## config.mk

```make
export PLATFORM = asap7
export DESIGN_NAME = uart_rx_core
export DESIGN_NICKNAME = d
export VERILOG_FILES = /design/src/rtl/uart_rx_pkg.sv /design/src/rtl/uart_rx_sync.sv /design/src/rtl/uart_rx_core.sv
export SDC_FILE = /design/constraint.sdc
export NUM_CORES = 1
export LEC_CHECK = 0
export ABC_AREA = 1
export BUFFER_PORTS_ARGS = -buffer_cell BUFx2_ASAP7_75t_R
export CAP_MARGIN = 20
export CORE_UTILIZATION = 25
export CORNER = BC
export DETAILED_ROUTE_END_ITERATION = 10
export RECOVER_POWER = 100
export SYNTH_ARGS = -nofsm -noshare
export SYNTH_HDL_FRONTEND = slang
export SYNTH_HIERARCHICAL = 1
export SYNTH_MINIMUM_KEEP_SIZE = 0
export SYNTH_SLANG_ARGS = --single-unit
```

## constraint.sdc

```tcl
# times in ps, capacitances in fF
create_clock -name pclk -period 190 [get_ports pclk]
set_input_delay 28.5 -clock pclk [delete_from_list [all_inputs] [get_ports pclk]]
set_output_delay 28.5 -clock pclk [all_outputs]
set_load 2 [all_outputs]
```

## src/rtl/uart_rx_pkg.sv

```systemverilog
// Shared types and helpers for the UART receiver: FSM state encoding and
// a parity helper sized for the widest supported data word.
package uart_rx_pkg;

  localparam int MAX_DATA_WIDTH = 8;

  typedef enum logic [2:0] {
    ST_IDLE       = 3'd0,
    ST_START      = 3'd1,
    ST_DATA       = 3'd2,
    ST_PARITY     = 3'd3,
    ST_STOP       = 3'd4,
    ST_BREAK_WAIT = 3'd5
  } rx_state_e;

  // Narrower words are zero-extended by the caller, which leaves the XOR unchanged.
  function automatic logic parity_of(input logic [MAX_DATA_WIDTH-1:0] data);
    return ^data;
  endfunction

endpackage

```

## src/rtl/uart_rx_sync.sv

```systemverilog
// Two-flop synchronizer for the asynchronous rx line plus a falling-edge
// detector; all flops reset to the idle-high line level.
module uart_rx_sync (
  input  logic pclk,
  input  logic areset,
  input  logic rx,
  output logic rx_s,
  output logic fall
);

  logic meta_r;
  logic sync_r;
  logic prev_r;

  always_ff @(posedge pclk) begin
    if (areset) begin
      meta_r <= 1'b1;
      sync_r <= 1'b1;
      prev_r <= 1'b1;
    end else begin
      meta_r <= rx;
      sync_r <= meta_r;
      prev_r <= sync_r;
    end
  end

  assign rx_s = sync_r;
  assign fall = prev_r & ~sync_r;

endmodule

```

## src/rtl/uart_rx_core.sv

```systemverilog
// UART receiver: mid-bit sampling FSM with parity/stop checking feeding a
// one-entry valid/ready holding register with per-frame error flags.
module uart_rx_core
  import uart_rx_pkg::*;
#(
  parameter int DATA_WIDTH   = 8,
  parameter int CLKS_PER_BIT = 16,
  parameter int PARITY_EN    = 1,
  parameter int PARITY_ODD   = 0,
  parameter int STOP_BITS    = 1
) (
  input  logic                  pclk,
  input  logic                  areset,
  input  logic                  rx,
  output logic [DATA_WIDTH-1:0] rx_data,
  output logic                  rx_valid,
  input  logic                  rx_ready,
  output logic                  parity_err,
  output logic                  framing_err,
  output logic                  overrun_err,
  output logic                  busy
);

  localparam int CNT_W = $clog2(CLKS_PER_BIT);
  localparam int BIT_W = 4;
  localparam logic [CNT_W-1:0] HALF_CNT = CNT_W'(CLKS_PER_BIT / 2 - 1);
  localparam logic [CNT_W-1:0] FULL_CNT = CNT_W'(CLKS_PER_BIT - 1);
  localparam logic [BIT_W-1:0] LAST_DATA = BIT_W'(DATA_WIDTH - 1);
  localparam logic [BIT_W-1:0] LAST_STOP = BIT_W'(STOP_BITS - 1);

  logic rx_s;
  logic fall_s;

  uart_rx_sync u_sync (
    .pclk   (pclk),
    .areset (areset),
    .rx     (rx),
    .rx_s   (rx_s),
    .fall   (fall_s)
  );

  rx_state_e             state_r, state_nxt;
  logic [CNT_W-1:0]      cnt_r, cnt_nxt;
  logic [BIT_W-1:0]      bit_r, bit_nxt;
  logic [DATA_WIDTH-1:0] shift_r, shift_nxt;
  logic                  par_r, par_nxt;
  logic                  frm_r, frm_nxt;
  logic                  busy_r;
  logic                  load_s;
  logic                  tick_s;

  always_ff @(posedge pclk) begin
    if (areset) begin
      state_r <= ST_IDLE;
      cnt_r   <= {CNT_W{1'b0}};
      bit_r   <= {BIT_W{1'b0}};
      shift_r <= {DATA_WIDTH{1'b0}};
      par_r   <= 1'b0;
      frm_r   <= 1'b0;
      busy_r  <= 1'b0;
    end else begin
      state_r <= state_nxt;
      cnt_r   <= cnt_nxt;
      bit_r   <= bit_nxt;
      shift_r <= shift_nxt;
      par_r   <= par_nxt;
      frm_r   <= frm_nxt;
      busy_r  <= (state_nxt != ST_IDLE);
    end
  end

  assign tick_s = (cnt_r == {CNT_W{1'b0}});

  always_comb begin
    state_nxt = state_r;
    cnt_nxt   = cnt_r;
    bit_nxt   = bit_r;
    shift_nxt = shift_r;
    par_nxt   = par_r;
    frm_nxt   = frm_r;
    load_s    = 1'b0;
    case (state_r)
      ST_IDLE: begin
        if (fall_s) begin
          state_nxt = ST_START;
          cnt_nxt   = HALF_CNT;
        end else begin
          state_nxt = ST_IDLE;
        end
      end
      ST_START: begin
        if (!tick_s) begin
          cnt_nxt = cnt_r - CNT_W'(1);
        end else if (rx_s) begin
          state_nxt = ST_IDLE;
        end else begin
          state_nxt = ST_DATA;
          cnt_nxt   = FULL_CNT;
          bit_nxt   = {BIT_W{1'b0}};
          par_nxt   = 1'b0;
          frm_nxt   = 1'b0;
        end
      end
      ST_DATA: begin
        if (!tick_s) begin
          cnt_nxt = cnt_r - CNT_W'(1);
        end else begin
          shift_nxt = {rx_s, shift_r[DATA_WIDTH-1:1]};
          cnt_nxt   = FULL_CNT;
          if (bit_r == LAST_DATA) begin
            bit_nxt   = {BIT_W{1'b0}};
            state_nxt = (PARITY_EN != 0) ? ST_PARITY : ST_STOP;
          end else begin
            bit_nxt = bit_r + BIT_W'(1);
          end
        end
      end
      ST_PARITY: begin
        if (!tick_s) begin
          cnt_nxt = cnt_r - CNT_W'(1);
        end else begin
          par_nxt   = (parity_of(MAX_DATA_WIDTH'(shift_r)) ^ rx_s) != 1'(PARITY_ODD);
          cnt_nxt   = FULL_CNT;
          state_nxt = ST_STOP;
        end
      end
      ST_STOP: begin
        if (!tick_s) begin
          cnt_nxt = cnt_r - CNT_W'(1);
        end else begin
          frm_nxt = frm_r | ~rx_s;
          if (bit_r == LAST_STOP) begin
            // A low final stop bit means the line may be in break; wait for idle.
            load_s    = 1'b1;
            state_nxt = rx_s ? ST_IDLE : ST_BREAK_WAIT;
          end else begin
            bit_nxt = bit_r + BIT_W'(1);
            cnt_nxt = FULL_CNT;
          end
        end
      end
      ST_BREAK_WAIT: begin
        if (rx_s) begin
          state_nxt = ST_IDLE;
        end else begin
          state_nxt = ST_BREAK_WAIT;
        end
      end
      default: begin
        state_nxt = ST_IDLE;
      end
    endcase
  end

  logic [DATA_WIDTH-1:0] data_r;
  logic                  valid_r;
  logic                  perr_r;
  logic                  ferr_r;
  logic                  ovr_r;

  // Holding register: a load wins over a handshake, and a full unaccepted register drops the new frame.
  always_ff @(posedge pclk) begin
    if (areset) begin
      data_r  <= {DATA_WIDTH{1'b0}};
      valid_r <= 1'b0;
      perr_r  <= 1'b0;
      ferr_r  <= 1'b0;
      ovr_r   <= 1'b0;
    end else begin
      ovr_r <= 1'b0;
      if (load_s) begin
        if (!valid_r || rx_ready) begin
          data_r  <= shift_r;
          perr_r  <= (PARITY_EN != 0) ? par_r : 1'b0;
          ferr_r  <= frm_nxt;
          valid_r <= 1'b1;
        end else begin
          ovr_r <= 1'b1;
        end
      end else if (valid_r && rx_ready) begin
        valid_r <= 1'b0;
      end
    end
  end

  assign rx_data     = data_r;
  assign rx_valid    = valid_r;
  assign parity_err  = perr_r;
  assign framing_err = ferr_r;
  assign overrun_err = ovr_r;
  assign busy        = busy_r;

endmodule

```

== After elaboration in Yosys (flattened, before gate mapping) ==
Index checks and enable logic that the tools add are counted.

* Output and inout port bits: 13
* Register bits: 37
* Bits of input ports: 4
* Word-level logic and storage cells: 97

* Mux-type cells: 39
* Equality and inequality tests: 16
* Bitwise operators: 5
* Reductions and logical operators: 20
* $add $sub $neg: 2

{| class="wikitable"
|+ Operators by type and width
! cell !! count
|-
| 2-to-1 mux 4 bit || 12
|-
| 2-to-1 mux 3 bit || 7
|-
| case mux 3 bit (6 select lines) || 1
|-
| case mux 4 bit (4 select lines) || 1
|-
| 2-to-1 mux 1 bit || 14
|-
| != test 2 bit, second input constant || 7
|-
| case mux 4 bit (3 select lines) || 1
|-
| zero test 4 bit || 2
|-
| AND reduction 4 bit || 2
|-
| XOR reduction 8 bit || 1
|-
| == test 3 x 2 -> 1 bit, second input constant || 2
|-
| == test 3 bit, second input constant || 2
|-
| != test 3 bit, second input constant || 2
|-
| AND reduction 2 bit || 3
|-
| AND reduction 6 bit || 1
|-
| nonzero test 3 bit || 2
|-
| adder 4 x 1 -> 4 bit, second input constant || 1
|-
| == test 4 x 3 -> 1 bit, second input constant || 1
|-
| case mux 1 bit (2 select lines) || 2
|-
| nonzero test 2 bit || 2
|-
| nonzero test 4 bit || 1
|-
| OR reduction 2 bit || 2
|-
| subtractor 4 x 1 -> 4 bit, second input constant || 1
|-
| == test 3 x 1 -> 1 bit, second input constant || 1
|-
| 10 further kinds || 11
|}

== Depth between registers and ports, before layout ==
Gate-level depths: netlist of the first run.

* Depth in word-level cells: 6
* Depth in mapped cells: 9
* Mapped depth without buffers: 9

== Hierarchy ==
The synthesis of the first run kept the hierarchy.

{| class="wikitable"
|+ By module, submodules not included
! module !! cells each !! instances !! seq. area each (um2) !! area an instance (um2)
|-
| uart_rx_core || 222 || 1 || 9.914 || 28.183
|-
| uart_rx_sync || 10 || 1 || 0.875 || 1.545
|}

== Worst setup path before layout of the first run ==
OpenSTA, ideal clock, no wires.

* Path kind: register -> register
* Start: register state_r[0]
* End: register cnt_r[0]
* Path slack: 11.7 ps
* Cell stages (with the launch flop): 8
* Library setup time: 15.1 ps
* Buffers on the path: 0
* Data arrival time: 163.2 ps
* Clock period less this slack: 178.3 ps
* Required time: 174.9 ps
* Cells stage by stage: DFFHQNx1 INVx4 AND3x4 NAND2x1 NAND2x1 AOI21x1 OR2x2 AOI21x1

* Longest elaborated chain between the ends: 4
* Elaborated cells between the ends (all ways): 12
* Those cells by class: 7 x eq/ne; 1 x mux; 4 x reduce/logical

{| class="wikitable"
|+ Ends and longest elaborated chain
! item !! RTL line !! RTL
|-
| start: declaration || uart_rx_core.sv:42 || <nowiki>rx_state_e state_r, state_nxt;</nowiki>
|-
| start signal: assignment || uart_rx_core.sv:62 || <nowiki>state_r <= state_nxt;</nowiki>
|-
| == test 3 x 2 -> 1 bit || uart_rx_core.sv:82 || <nowiki>case (state_r)</nowiki>
|-
| OR reduction 2 bit (no line) || -- ||
|-
| nonzero test 4 bit (no line) || -- ||
|-
| AND reduction 4 bit (no line) || -- ||
|-
| end signal: assignment || uart_rx_core.sv:55 || <nowiki>cnt_r <= {CNT_W{1'b0}};</nowiki>
|-
| end signal: assignment || uart_rx_core.sv:63 || <nowiki>cnt_r <= cnt_nxt;</nowiki>
|-
| end: declaration || uart_rx_core.sv:43 || <nowiki>logic [CNT_W-1:0] cnt_r, cnt_nxt;</nowiki>
|}

Parallel ways exist; a longest one is shown, timed or not.
A chain may end at the register's enable or synchronous reset.

== Final worst setup path of the first run ==
* Start: register state_r[0]
* End: register cnt_r[1]

Same word-level chain as after synthesis.

==> results of run 1 <==
[cell usage after synthesis (all sizes together)]
cell type  count
AND2           8
AND3           6
AND4           3
AO21           8
AO22           1
AOI21         27
AOI22          1
BUF            8
DFFHQN        37
INV           41
NAND2         26
NAND3          3
NOR2          13
OA21          28
OAI21          6
OAI22          1
OR2            4
XNOR2          5
XOR2           6
[what timing repair did]
| action | in CTS | in global routing |
|---|---|---|
| hold buffers | 1 | 0 |
| hold endpoints to repair | 1 | 0 |
| gates resized for setup | 0 | 1 |
| endpoints found under the setup margin | 0 | 1 |
[state kept, by name, summed over array words and instances, names as in the netlist, 3 cells and up]
signal   count
state_r      3
shift_r      8
rx_data      8
bit_r        4
cnt_r        4
[through the flow]
step / total power [mW] / worst slack, ps / std cells / util [%]
floorplan: 0.387 / 11.7 / 232 / -
global placement: 0.394 / 6.44 / 336 / 28.8
detailed placement: 0.394 / 7.21 / 336 / 28.8
CTS: 0.580 / 6.26 / 343 / 29.5
global route: 0.588 / 0.283 / 343 / 29.4
finish: 0.574 / 5.66 / 343 / 29.4
[metal layers]
metal  wire length, um  GRT usage [%]  vias to the layer above
M1                   -              -                      798
M2                 200           8.42                      985
M3                 212           6.82                       48
M4                  29           1.27                       11
M5                  12           1.39                        0
M6                   0              0                        0
M7                   0              0                        -
[final timing paths]
kind	depth (start not counted)	endpoint	from	slack (ps)
worst max-delay path	7	cnt_r[1]	state_r[0]	6
worst min-delay path	2	cnt_r[1]	areset	6
worst max register to register	7	cnt_r[1]	state_r[0]	6
worst min register to register	1	u_sync/rx_s	u_sync/meta_r	31
[logic make-up (layout without fill, tap and decap cells)]
logic type	Yosys count	in the layout	share of synthesized area (%)
AO/OA/AOI/OAI	72	72	26.3
AND/OR/NAND/NOR	63	63	21.6
buffers and inverters	49	80	9.81
flip-flops	37	37	36.3
XOR/XNOR	11	11	5.93
[power by group]
| group | switching (mW) | internal [mW] | total, mW |
|---|---|---|---|
| combinational | 0.0479 | 0.0316 | 0.0796 |
| clock | 0.0934 | 0.0986 | 0.192 |
| sequential | 0.00405 | 0.299 | 0.303 |
| total | 0.145 | 0.429 | 0.574 |
[layout make-up]
cell class              instances  area share, %
multi-input cells             146           46.4
well taps                      80           6.76
repair buffers                 33           7.73
flip-flops and latches         37           31.3
clock buffers                   6           2.16
inverters                      41           5.58
==> implementation parameters, run 1 <==
Parameter                              Value

Run status
  Run status ... finished, final reports clean

Critical path
  Required arrival time at the worst endpoint ... ~220 ps
  Number of buffer and inverter instances along the worst setup path ... 1
  Largest incremental delay on the critical path ... 55 ps
  CP startpoint kind ... register
  Data arrival time of the critical path ... 214 ps
  Critical path's top delay family ... simple AND/OR/NAND/NOR gates
  Crit path max fanout ... 8
  Critical setup path kind ... register to register
  Chain of cells forming the critical path ... INVx4, AND3x4, NAND2x1, NAND2x1, AOI21x1, OR2x2, AOI21x1
  Worst-path cell with the longest stage delay ... DFFHQNx1_ASAP7_75t_R
  Endpoint type of the worst setup path ... register

Clock network
  Number of buffers created by CTS ... 5
  H-tree level count ... 2
  CTS tree ... built
  Worst-skew pair later-pin latency ... between 40 and 50 ps
  Root buffer cell ... BUFx4_ASAP7_75t_R
  Clock buffer depth ... 2
  Worst-path clk slew ... 16 ps
  TritonCTS sink count ... 37
  Buffers inserted during post-CTS setup optimization ... 0

Final layout
  Commonest non-fill, non-tap cells in the layout ... 37 x INVx1_ASAP7_75t_R, 36 x DFFHQNx1_ASAP7_75t_R, 28 x OA21x2_ASAP7_75t_R, 27 x AOI21x1_ASAP7_75t_R, 23 x NAND2x1_ASAP7_75t_R
  Filler Cells Inserted ... between 500 and 600
  Fraction of final layout cells sized beyond drive strength 1 ... 39.5%
  Leading cell type in the layout, fill and taps excluded ... INVx1_ASAP7_75t_R
  Multi-input combinational cell area ... 16.0 um2
  Cell area after layout ... approximately 34 um2
  Layout Nets ... 268
  Signed area change from the synthesized netlist to the final layout ... 16.0%
  Register Area ... 10.8 um2
  # diodes ... 0

Yosys
  Fraction of post-synthesis cell area in the top cell type by area ... about 36%
  Post-synthesis instance area ... 29.7 um2
  Number of library cell types mapped by synthesis ... 29
  Number of synthesized register bits ... 37
  Yosys warns ... 33
  Cell accounting for the most synthesized area ... DFFHQNx1_ASAP7_75t_R
  Portion of the post-synthesis area used by sequential elements ... 36.3%
  Synthesized net count ... 236
  Instance count of the mapped netlist ... 232
  Syn avg cell area ... 0.128 um2
  Largest cells by area after synthesis ... DFFHQNx1_ASAP7_75t_R 36%, AOI21x1_ASAP7_75t_R 11%, OA21x2_ASAP7_75t_R 9.6%, NAND2x1_ASAP7_75t_R 6.8%, INVx1_ASAP7_75t_R 5.3%

STA
  Final Hold Viols ... 0
  Worst slew margin relative to its limit ... 73.8%
  Worst Clk Skew ... between 2 and 2.5 ps
  Number of pins exceeding their max-slew limit in the final report ... 0
  Setup-failing EPs final ... 0
  Worst hold slack ... 5.73 ps
  Share of the cycle needed by the critical path after routing ... 97.0%
  Final setup TNS ... 0 ps
  Clock period minus worst slack ... 184 ps
  Fmax ... 5420 MHz
  Setup repair after global routing missed its margin ... no
  Worst slew pin tran ... 83.9 ps

Pwr
  Areal power density over the cells ... roughly 17,000 nW/um2
  Largest voltage drop on the vdd net ... between 3 and 4 mV
  Leakage Power ... 23.7 nW

Placement
  Placer congestion estimate ... 0.527
  DP Wirelength ... 352 um
  Placed Instance Area ... 33.8 um2
  Count of buffers from port buffering ... 16

Floorplan
  Placeable core region ... approximately 120 um2
  Initial Util ... 25.4%
  Die span in x ... 12.9 um
  Height of the chip ... 12.9 um
  Std cell rows ... 40
  Number of top-level design ports ... 17
  DIE AREA ... 167 um2

Route
  Wire length after detailed routing ... roughly 460 um
  Starting DRT DRC Count ... 39
  Vias per inst ... between 5 and 6
  Number of iterations in the first detailed-routing pass ... 4
  Average wire per standard cell ... ~1.3 um
  Post-detailed-route count of antenna-violating nets ... 0
  Post-route DRC ... 0
  Vias ... 1,842

GRT
  Remaining Overflow, GRT ... 0
  Maximum number of pins on one net before global-route repair ... 21
  Number of global-route vias before repair ... about 1,800
  First-pass GRT wire length ... 796 um
  Total routing usage reported by global routing ... 3.64%

Flow run
  Max-Cap Viols ... 0

Min path
  Class of the tightest hold or removal check ... input port to register
(Power assumes the default switching activity.)
==> inputs of run 2 (changes only) <==
--- a/config.mk
+++ b/config.mk
@@ -8,9 +8,12 @@
 export ABC_AREA = 1
 export BUFFER_PORTS_ARGS = -buffer_cell BUFx2_ASAP7_75t_R
 export CAP_MARGIN = 20
+export CORE_ASPECT_RATIO = 1.5
+export CORE_MARGIN = 1
 export CORE_UTILIZATION = 25
 export CORNER = BC
 export DETAILED_ROUTE_END_ITERATION = 10
+export MAX_ROUTING_LAYER = M5
 export RECOVER_POWER = 100
 export SYNTH_ARGS = -nofsm -noshare
 export SYNTH_HDL_FRONTEND = slang
==> run 2 against run 1 <==
Effect of this change:
- global-route usage increased by 1.3 points
- power rose by 14%
- final area grew 3.6%
- worst setup slack better by 0.45 ps
- critical path depth did not move
- final cell count up 6.4%
- clock power increased by 39%
- hold slack lost 1.9 ps
- count of clock-buffer cells in the layout stayed put
- clock skew is 0.69 ps higher
- via count down 1.5%
- register-to-register slack hardly changed
- largest power group unchanged
- highest routed layer unchanged
==> implementation parameters, run 2 (synthesized netlist as in run 1, its figures left out) <==
Parameter                              Value

Pwr
  Share of total power in combinational logic ... 12.8%
  Fraction of power consumed by sequential logic ... around 46%
  Clk network pwr share ... 40.8%
  Largest voltage drop on the vdd net ... 4.70 mV
  Internal Power ... 476 uW
  Switch Pwr ... 177 uW
  Areal power density over the cells ... 18,200 nW/um2
  Leakage Power ... 24.5 nW
  Sw Ratio ... 27.1%

STA
  Clock period minus worst slack ... 184 ps
  Fmax ... 5440 MHz
  Setup-failing EPs final ... 0
  PnR worst setup slack ... 6.12 ps
  Setup repair after global routing missed its margin ... no
  Number of pins exceeding their max-slew limit in the final report ... 0
  Worst slew margin relative to its limit ... 74.2%
  Worst slew pin tran ... roughly 83 ps
  Worst Clk Skew ... 3.03 ps
  Final Hold Viols ... 0
  Final setup TNS ... 0 ps
  Share of the cycle needed by the critical path after routing ... 96.8%

Placement
  DP Wirelength ... 382 um
  Placed Instance Area ... 34.4 um2
  Post-Place Setup Slack ... 4.97 ps
  Count of buffers from port buffering ... 16
  Placer congestion estimate ... between 0.5 and 0.6

Floorplan
  Die span in x ... around 11 um
  Std cell rows ... just under 50
  Number of top-level design ports ... 17
  Height of the chip ... roughly 15 um
  DIE AREA ... 167 um2
  Initial Util ... ~25%
  Placeable core region ... around 120 um2

Clock network
  Clock buffer depth ... 2
  Number of buffers created by CTS ... 5
  Worst-path clk slew ... 20 ps
  CTS tree ... built
  Root buffer cell ... BUFx4_ASAP7_75t_R
  H-tree level count ... 2
  TritonCTS sink count ... 37
  Worst-skew pair later-pin latency ... 43 ps

Final layout
  Leading cell type in the layout, fill and taps excluded ... INVx1_ASAP7_75t_R
  Commonest non-fill, non-tap cells in the layout ... 37 x INVx1_ASAP7_75t_R, 34 x DFFHQNx1_ASAP7_75t_R, 28 x OA21x2_ASAP7_75t_R, 27 x AOI21x1_ASAP7_75t_R, 23 x NAND2x1_ASAP7_75t_R
  Register Area ... 10.8 um2
  Cell area after layout ... 35.8 um2
  # diodes ... 0
  Layout Nets ... between 200 and 300
  Filler Cells Inserted ... between 500 and 600
  Fraction of final layout cells sized beyond drive strength 1 ... between 40% and 50%
  Signed area change from the synthesized netlist to the final layout ... 20.3%
  Multi-input combinational cell area ... 16.0 um2

Critical path
  Chain of cells forming the critical path ... AND3x4, BUFx6f, NAND2x1, NAND2x1, AOI21x1, OR2x2, AOI21x1
  Crit path depth ... 7
  Required arrival time at the worst endpoint ... 222 ps
  Termination of the worst setup path ... cnt_r[2]
  Data arrival time of the critical path ... roughly 220 ps
  CP startpoint kind ... register
  Number of buffer and inverter instances along the worst setup path ... 1
  Worst-path cell with the longest stage delay ... DFFHQNx1_ASAP7_75t_R
  Critical path's top delay family ... simple AND/OR/NAND/NOR gates
  Endpoint type of the worst setup path ... register
  Launching element of the worst setup path ... state_r[0]
  RR Endpoint ... cnt_r[2]
  Critical setup path kind ... register to register
  Crit path max fanout ... 8
  Reg2reg setup slack ... 6 ps
  Largest incremental delay on the critical path ... 54 ps
  Number of cells on the worst reg-to-reg path ... 7
  Startpoint of the worst-slack reg-to-reg timing path ... state_r[0]

GRT
  First-pass GRT wire length ... 810 um
  Number of global-route vias before repair ... 1,868
  Maximum number of pins on one net before global-route repair ... 21
  Total routing usage reported by global routing ... under 10%
  Remaining Overflow, GRT ... 0

Route
  Post-route DRC ... 0
  Average wire per standard cell ... 1.30 um
  Vias ... 1,814
  Wire length after detailed routing ... 475 um
  Vias per inst ... 4.97
  Post-detailed-route count of antenna-violating nets ... 0
  Number of iterations in the first detailed-routing pass ... 3
  Starting DRT DRC Count ... 1

Flow run
  Max-Cap Viols ... 0

Run status
  Run status ... finished, final reports clean

Min path
  Class of the tightest hold or removal check ... input port to register
-- run 2: changes by cell type in the layout (fill, tap and decap cells not counted) --
cell and change:
DFFHQNx1_ASAP7_75t_R -2, BUFx6f_ASAP7_75t_R +1, INVx6_ASAP7_75t_R +2, BUFx24_ASAP7_75t_R +1, BUFx2_ASAP7_75t_R -1, DFFHQNx2_ASAP7_75t_R +2
AND4x1_ASAP7_75t_R -1, AND4x2_ASAP7_75t_R +1, BUFx3_ASAP7_75t_R +2, BUFx12_ASAP7_75t_R -1
-- run 2: how the worst min path moves through the flow --
stage	from	endpoint	slack, ps	depth (start not counted)
detailed placement	u_sync/meta_r	u_sync/rx_s	31	1
global placement	u_sync/meta_r	u_sync/rx_s	31	1
global route	rx_ready	overrun_err	4	3
finish	areset	cnt_r[2]	4	2
CTS	rx_ready	overrun_err	3	3
floorplan	areset	u_sync/meta_r	28	2
-- run 2: power groups by stage --
stage / combinational (mW) / clock [mW] / sequential, mW
3_3_place_gp: 0.0833 / 0 / 0.314
4_1_cts: 0.0842 / 0.271 / 0.302
3_5_place_dp: 0.0837 / 0 / 0.314
5_1_grt: 0.0878 / 0.280 / 0.302
2_1_floorplan: 0.0725 / 0 / 0.315
6_report: 0.0837 / 0.266 / 0.302
-- run 2: cell type report --
type                       instances  share of cell area (%)
multi-input combinational        146                    44.9
inverter                          41                    5.38
clock buffer                       6                    2.65
sequential                        37                    30.3
timing repair buffer              35                    8.16
clock inverter                     2                   0.653
tap                               98                    7.99
-- run 2: routing by layer --
metal	GRT usage (%)	wire (um)
M7	-	0
M6	-	0
M5	1.86	20
M4	1.09	22
M3	8.88	267
M2	6.43	165
-- run 2: timing repair --
action	4_1_cts	5_1_grt
hold buffers	1	0
endpoints found under the hold margin	1	0
setup endpoints to repair	0	11
resized for setup	0	4
setup buffers	0	1
-- run 2: per-stage QoR --
stage               util [%]  cells  power (mW)  hold WS (ps)
detailed placement      29.4    355       0.397          30.9
finish                  30.5    365       0.652          3.87
global route            30.5    365       0.670          3.55
floorplan                  -    232       0.387          28.5
global placement        29.4    355       0.397          30.5
CTS                     30.4    364       0.657          3.06
==> inputs of run 3 (changes only) <==
--- a/config.mk
+++ b/config.mk
@@ -14,7 +14,9 @@
 export CORNER = BC
 export DETAILED_ROUTE_END_ITERATION = 10
 export MAX_ROUTING_LAYER = M5
+export PLACE_DENSITY = 0.47
 export RECOVER_POWER = 100
+export SLEW_MARGIN = 0
 export SYNTH_ARGS = -nofsm -noshare
 export SYNTH_HDL_FRONTEND = slang
 export SYNTH_HIERARCHICAL = 1
==> run 3 against run 2 <==
Effect of this change:
- register-to-register slack about the same
- maximum frequency grew 0.38%
- clock skew down 0.38 ps
- final cell count decreased by 0.27%
- global-route usage increased by 0.46 points
- worst setup slack better by 0.69 ps
- die area stayed put
- largest cell class unchanged
==> implementation parameters, run 3 (synthesized netlist as in run 1, its figures left out) <==
Parameter                              Value

Clock network
  Worst-skew pair later-pin latency ... 43 ps
  H-tree level count ... 2
  Root buffer cell ... BUFx4_ASAP7_75t_R
  Clock buffer depth ... 2
  TritonCTS sink count ... 37
  Number of buffers created by CTS ... 5
  Worst-path clk slew ... 19 ps
  CTS tree ... built

Pwr
  Share of total power in combinational logic ... approximately 12%
  Areal power density over the cells ... 18,900 nW/um2
  Sw Ratio ... between 20% and 30%
  Power, Total ... 675 uW
  Internal Power ... 504 uW
  Switch Pwr ... 171 uW
  Leakage Power ... 24.4 nW
  Largest voltage drop on the vdd net ... 5.35 mV
  Fraction of power consumed by sequential logic ... between 40% and 50%
  Clk network pwr share ... 43.1%

Route
  Wire length after detailed routing ... 525 um
  Vias ... 1,840
  Average wire per standard cell ... approximately 1.4 um
  Post-route DRC ... 0
  Post-detailed-route count of antenna-violating nets ... 0
  Vias per inst ... 5.05
  Starting DRT DRC Count ... 43
  Number of iterations in the first detailed-routing pass ... 3

STA
  Setup-failing EPs final ... 0
  PnR worst setup slack ... 6.81 ps
  Final Hold Viols ... 0
  Worst Clk Skew ... 2.64 ps
  Final setup TNS ... 0 ps
  Worst slew pin tran ... between 80 and 90 ps
  Clock period minus worst slack ... 183 ps
  Worst slew margin relative to its limit ... 73.7%
  Share of the cycle needed by the critical path after routing ... slightly below 100%
  Number of pins exceeding their max-slew limit in the final report ... 0
  Setup repair after global routing missed its margin ... no
  Fmax ... 5460 MHz

Final layout
  # diodes ... 0
  Signed area change from the synthesized netlist to the final layout ... 20.2%
  Core occupancy in the finished layout ... around 31%
  Fraction of final layout cells sized beyond drive strength 1 ... 40.6%
  Commonest non-fill, non-tap cells in the layout ... 37 x INVx1_ASAP7_75t_R, 35 x DFFHQNx1_ASAP7_75t_R, 28 x OA21x2_ASAP7_75t_R, 27 x AOI21x1_ASAP7_75t_R, 23 x NAND2x1_ASAP7_75t_R
  Filler Cells Inserted ... 579
  Leading cell type in the layout, fill and taps excluded ... INVx1_ASAP7_75t_R
  Non-filler cells, final ... 364
  Layout Nets ... 269

Placement
  Number of placed instances, taps included ... 355
  DP Wirelength ... ~420 um
  Count of buffers from port buffering ... 16
  Post-Place Setup Slack ... 4.09 ps
  Placer congestion estimate ... 0.607

Critical path
  Launching element of the worst setup path ... state_r[2]
  Data arrival time of the critical path ... 215 ps
  Chain of cells forming the critical path ... INVx2, AND3x4, BUFx3, NOR2x1, NAND2x2, AND2x4, NAND2x1, AOI21x1
  Critical path's top delay family ... simple AND/OR/NAND/NOR gates
  CP startpoint kind ... register
  Worst-path cell with the longest stage delay ... DFFHQNx2_ASAP7_75t_R
  Endpoint type of the worst setup path ... register
  Startpoint of the worst-slack reg-to-reg timing path ... state_r[2]
  Number of buffer and inverter instances along the worst setup path ... 2
  Crit path max fanout ... 5
  Largest incremental delay on the critical path ... 52 ps
  Required arrival time at the worst endpoint ... about 220 ps
  Critical setup path kind ... register to register

Floorplan
  Die span in x ... between 10 and 15 um
  DIE AREA ... 167 um2
  Placeable core region ... 117 um2
  Std cell rows ... 49
  Initial Util ... approximately a quarter
  Number of top-level design ports ... 17
  Height of the chip ... 15.4 um

Flow run
  Max-Cap Viols ... 0

GRT
  Total routing usage reported by global routing ... 5.39%
  First-pass GRT wire length ... 855 um
  Maximum number of pins on one net before global-route repair ... 22
  Number of global-route vias before repair ... 1,813
  Remaining Overflow, GRT ... 0

Min path
  Startpoint of the tightest hold check path ... rx_ready
  Class of the tightest hold or removal check ... input port to register

Run status
  Run status ... finished, final reports clean
## run 3: cell types whose count changed in the layout (fill, tap and decap cells not counted), sizes merged
| cell | change |
|---|---|
| INV | -1 |
## run 3: metal layers
metal,wire (um),vias up,track usage (%)
M6,0,0,-
M4,8,22,0.899
M1,-,802,-
M5,25,0,2.16
M2,183,990,7.13
M7,0,-,-
M3,306,26,9.77
## run 3: through the flow
| stage | area (um2) | hold slack [ps] |
|---|---|---|
| after detailed placement | 34.4 | 31.6 |
| final | 35.7 | 5.46 |
| after global placement | 34.4 | 31.1 |
| after floorplan | 29.7 | 28.5 |
| after CTS | 35.8 | 4.39 |
| after global routing | 35.7 | 5.09 |
## run 3: cell type report
| cell class | count | area [um2] | share of cell area [%] |
|---|---|---|---|
| Clock buffer | 7 | 1.18 | 3.30 |
| Clock inverter | 1 | 0.117 | 0.326 |
| Inverter | 41 | 1.91 | 5.34 |
| Multi-Input combinational cell | 146 | 16.0 | 44.8 |
| Sequential cell | 37 | 10.8 | 30.3 |
| Tap cell | 98 | 2.86 | 8.00 |
| Timing Repair Buffer | 34 | 2.83 | 7.92 |
## run 3: power by group through the flow
| stage | sequential, mW | combinational (mW) | clock, mW |
|---|---|---|---|
| finish | 0.302 | 0.0826 | 0.291 |
| global route | 0.302 | 0.0867 | 0.305 |
| CTS | 0.302 | 0.0850 | 0.296 |
| detailed placement | 0.313 | 0.0843 | 0 |
| global placement | 0.313 | 0.0846 | 0 |
| floorplan | 0.315 | 0.0725 | 0 |
## run 3: final timing paths
path | to | slack [ps] | cells after the start
setup / recovery | bit_r[3] | 7 | 8
hold / removal | overrun_err | 5 | 3
setup reg to reg | bit_r[3] | 7 | 8
hold reg to reg | u_sync/rx_s | 31 | 1
## run 3: what timing repair did
item                                    CTS  global route
setup buffers                             0             0
hold buffers                              1             0
gates resized for setup                   0             3
hold endpoints to repair                  1             0
endpoints found under the setup margin    0             8
## run 3: worst register-to-register path, stage by stage, from the launching register on
cell and delay [ps]:
DFFHQNx2_ASAP7_75t_R 52, INVx2_ASAP7_75t_R 11, AND3x4_ASAP7_75t_R 22, BUFx3_ASAP7_75t_R 15
NOR2x1_ASAP7_75t_R 16, NAND2x2_ASAP7_75t_R 19, AND2x4_ASAP7_75t_R 20, NAND2x1_ASAP7_75t_R 8
AOI21x1_ASAP7_75t_R 9
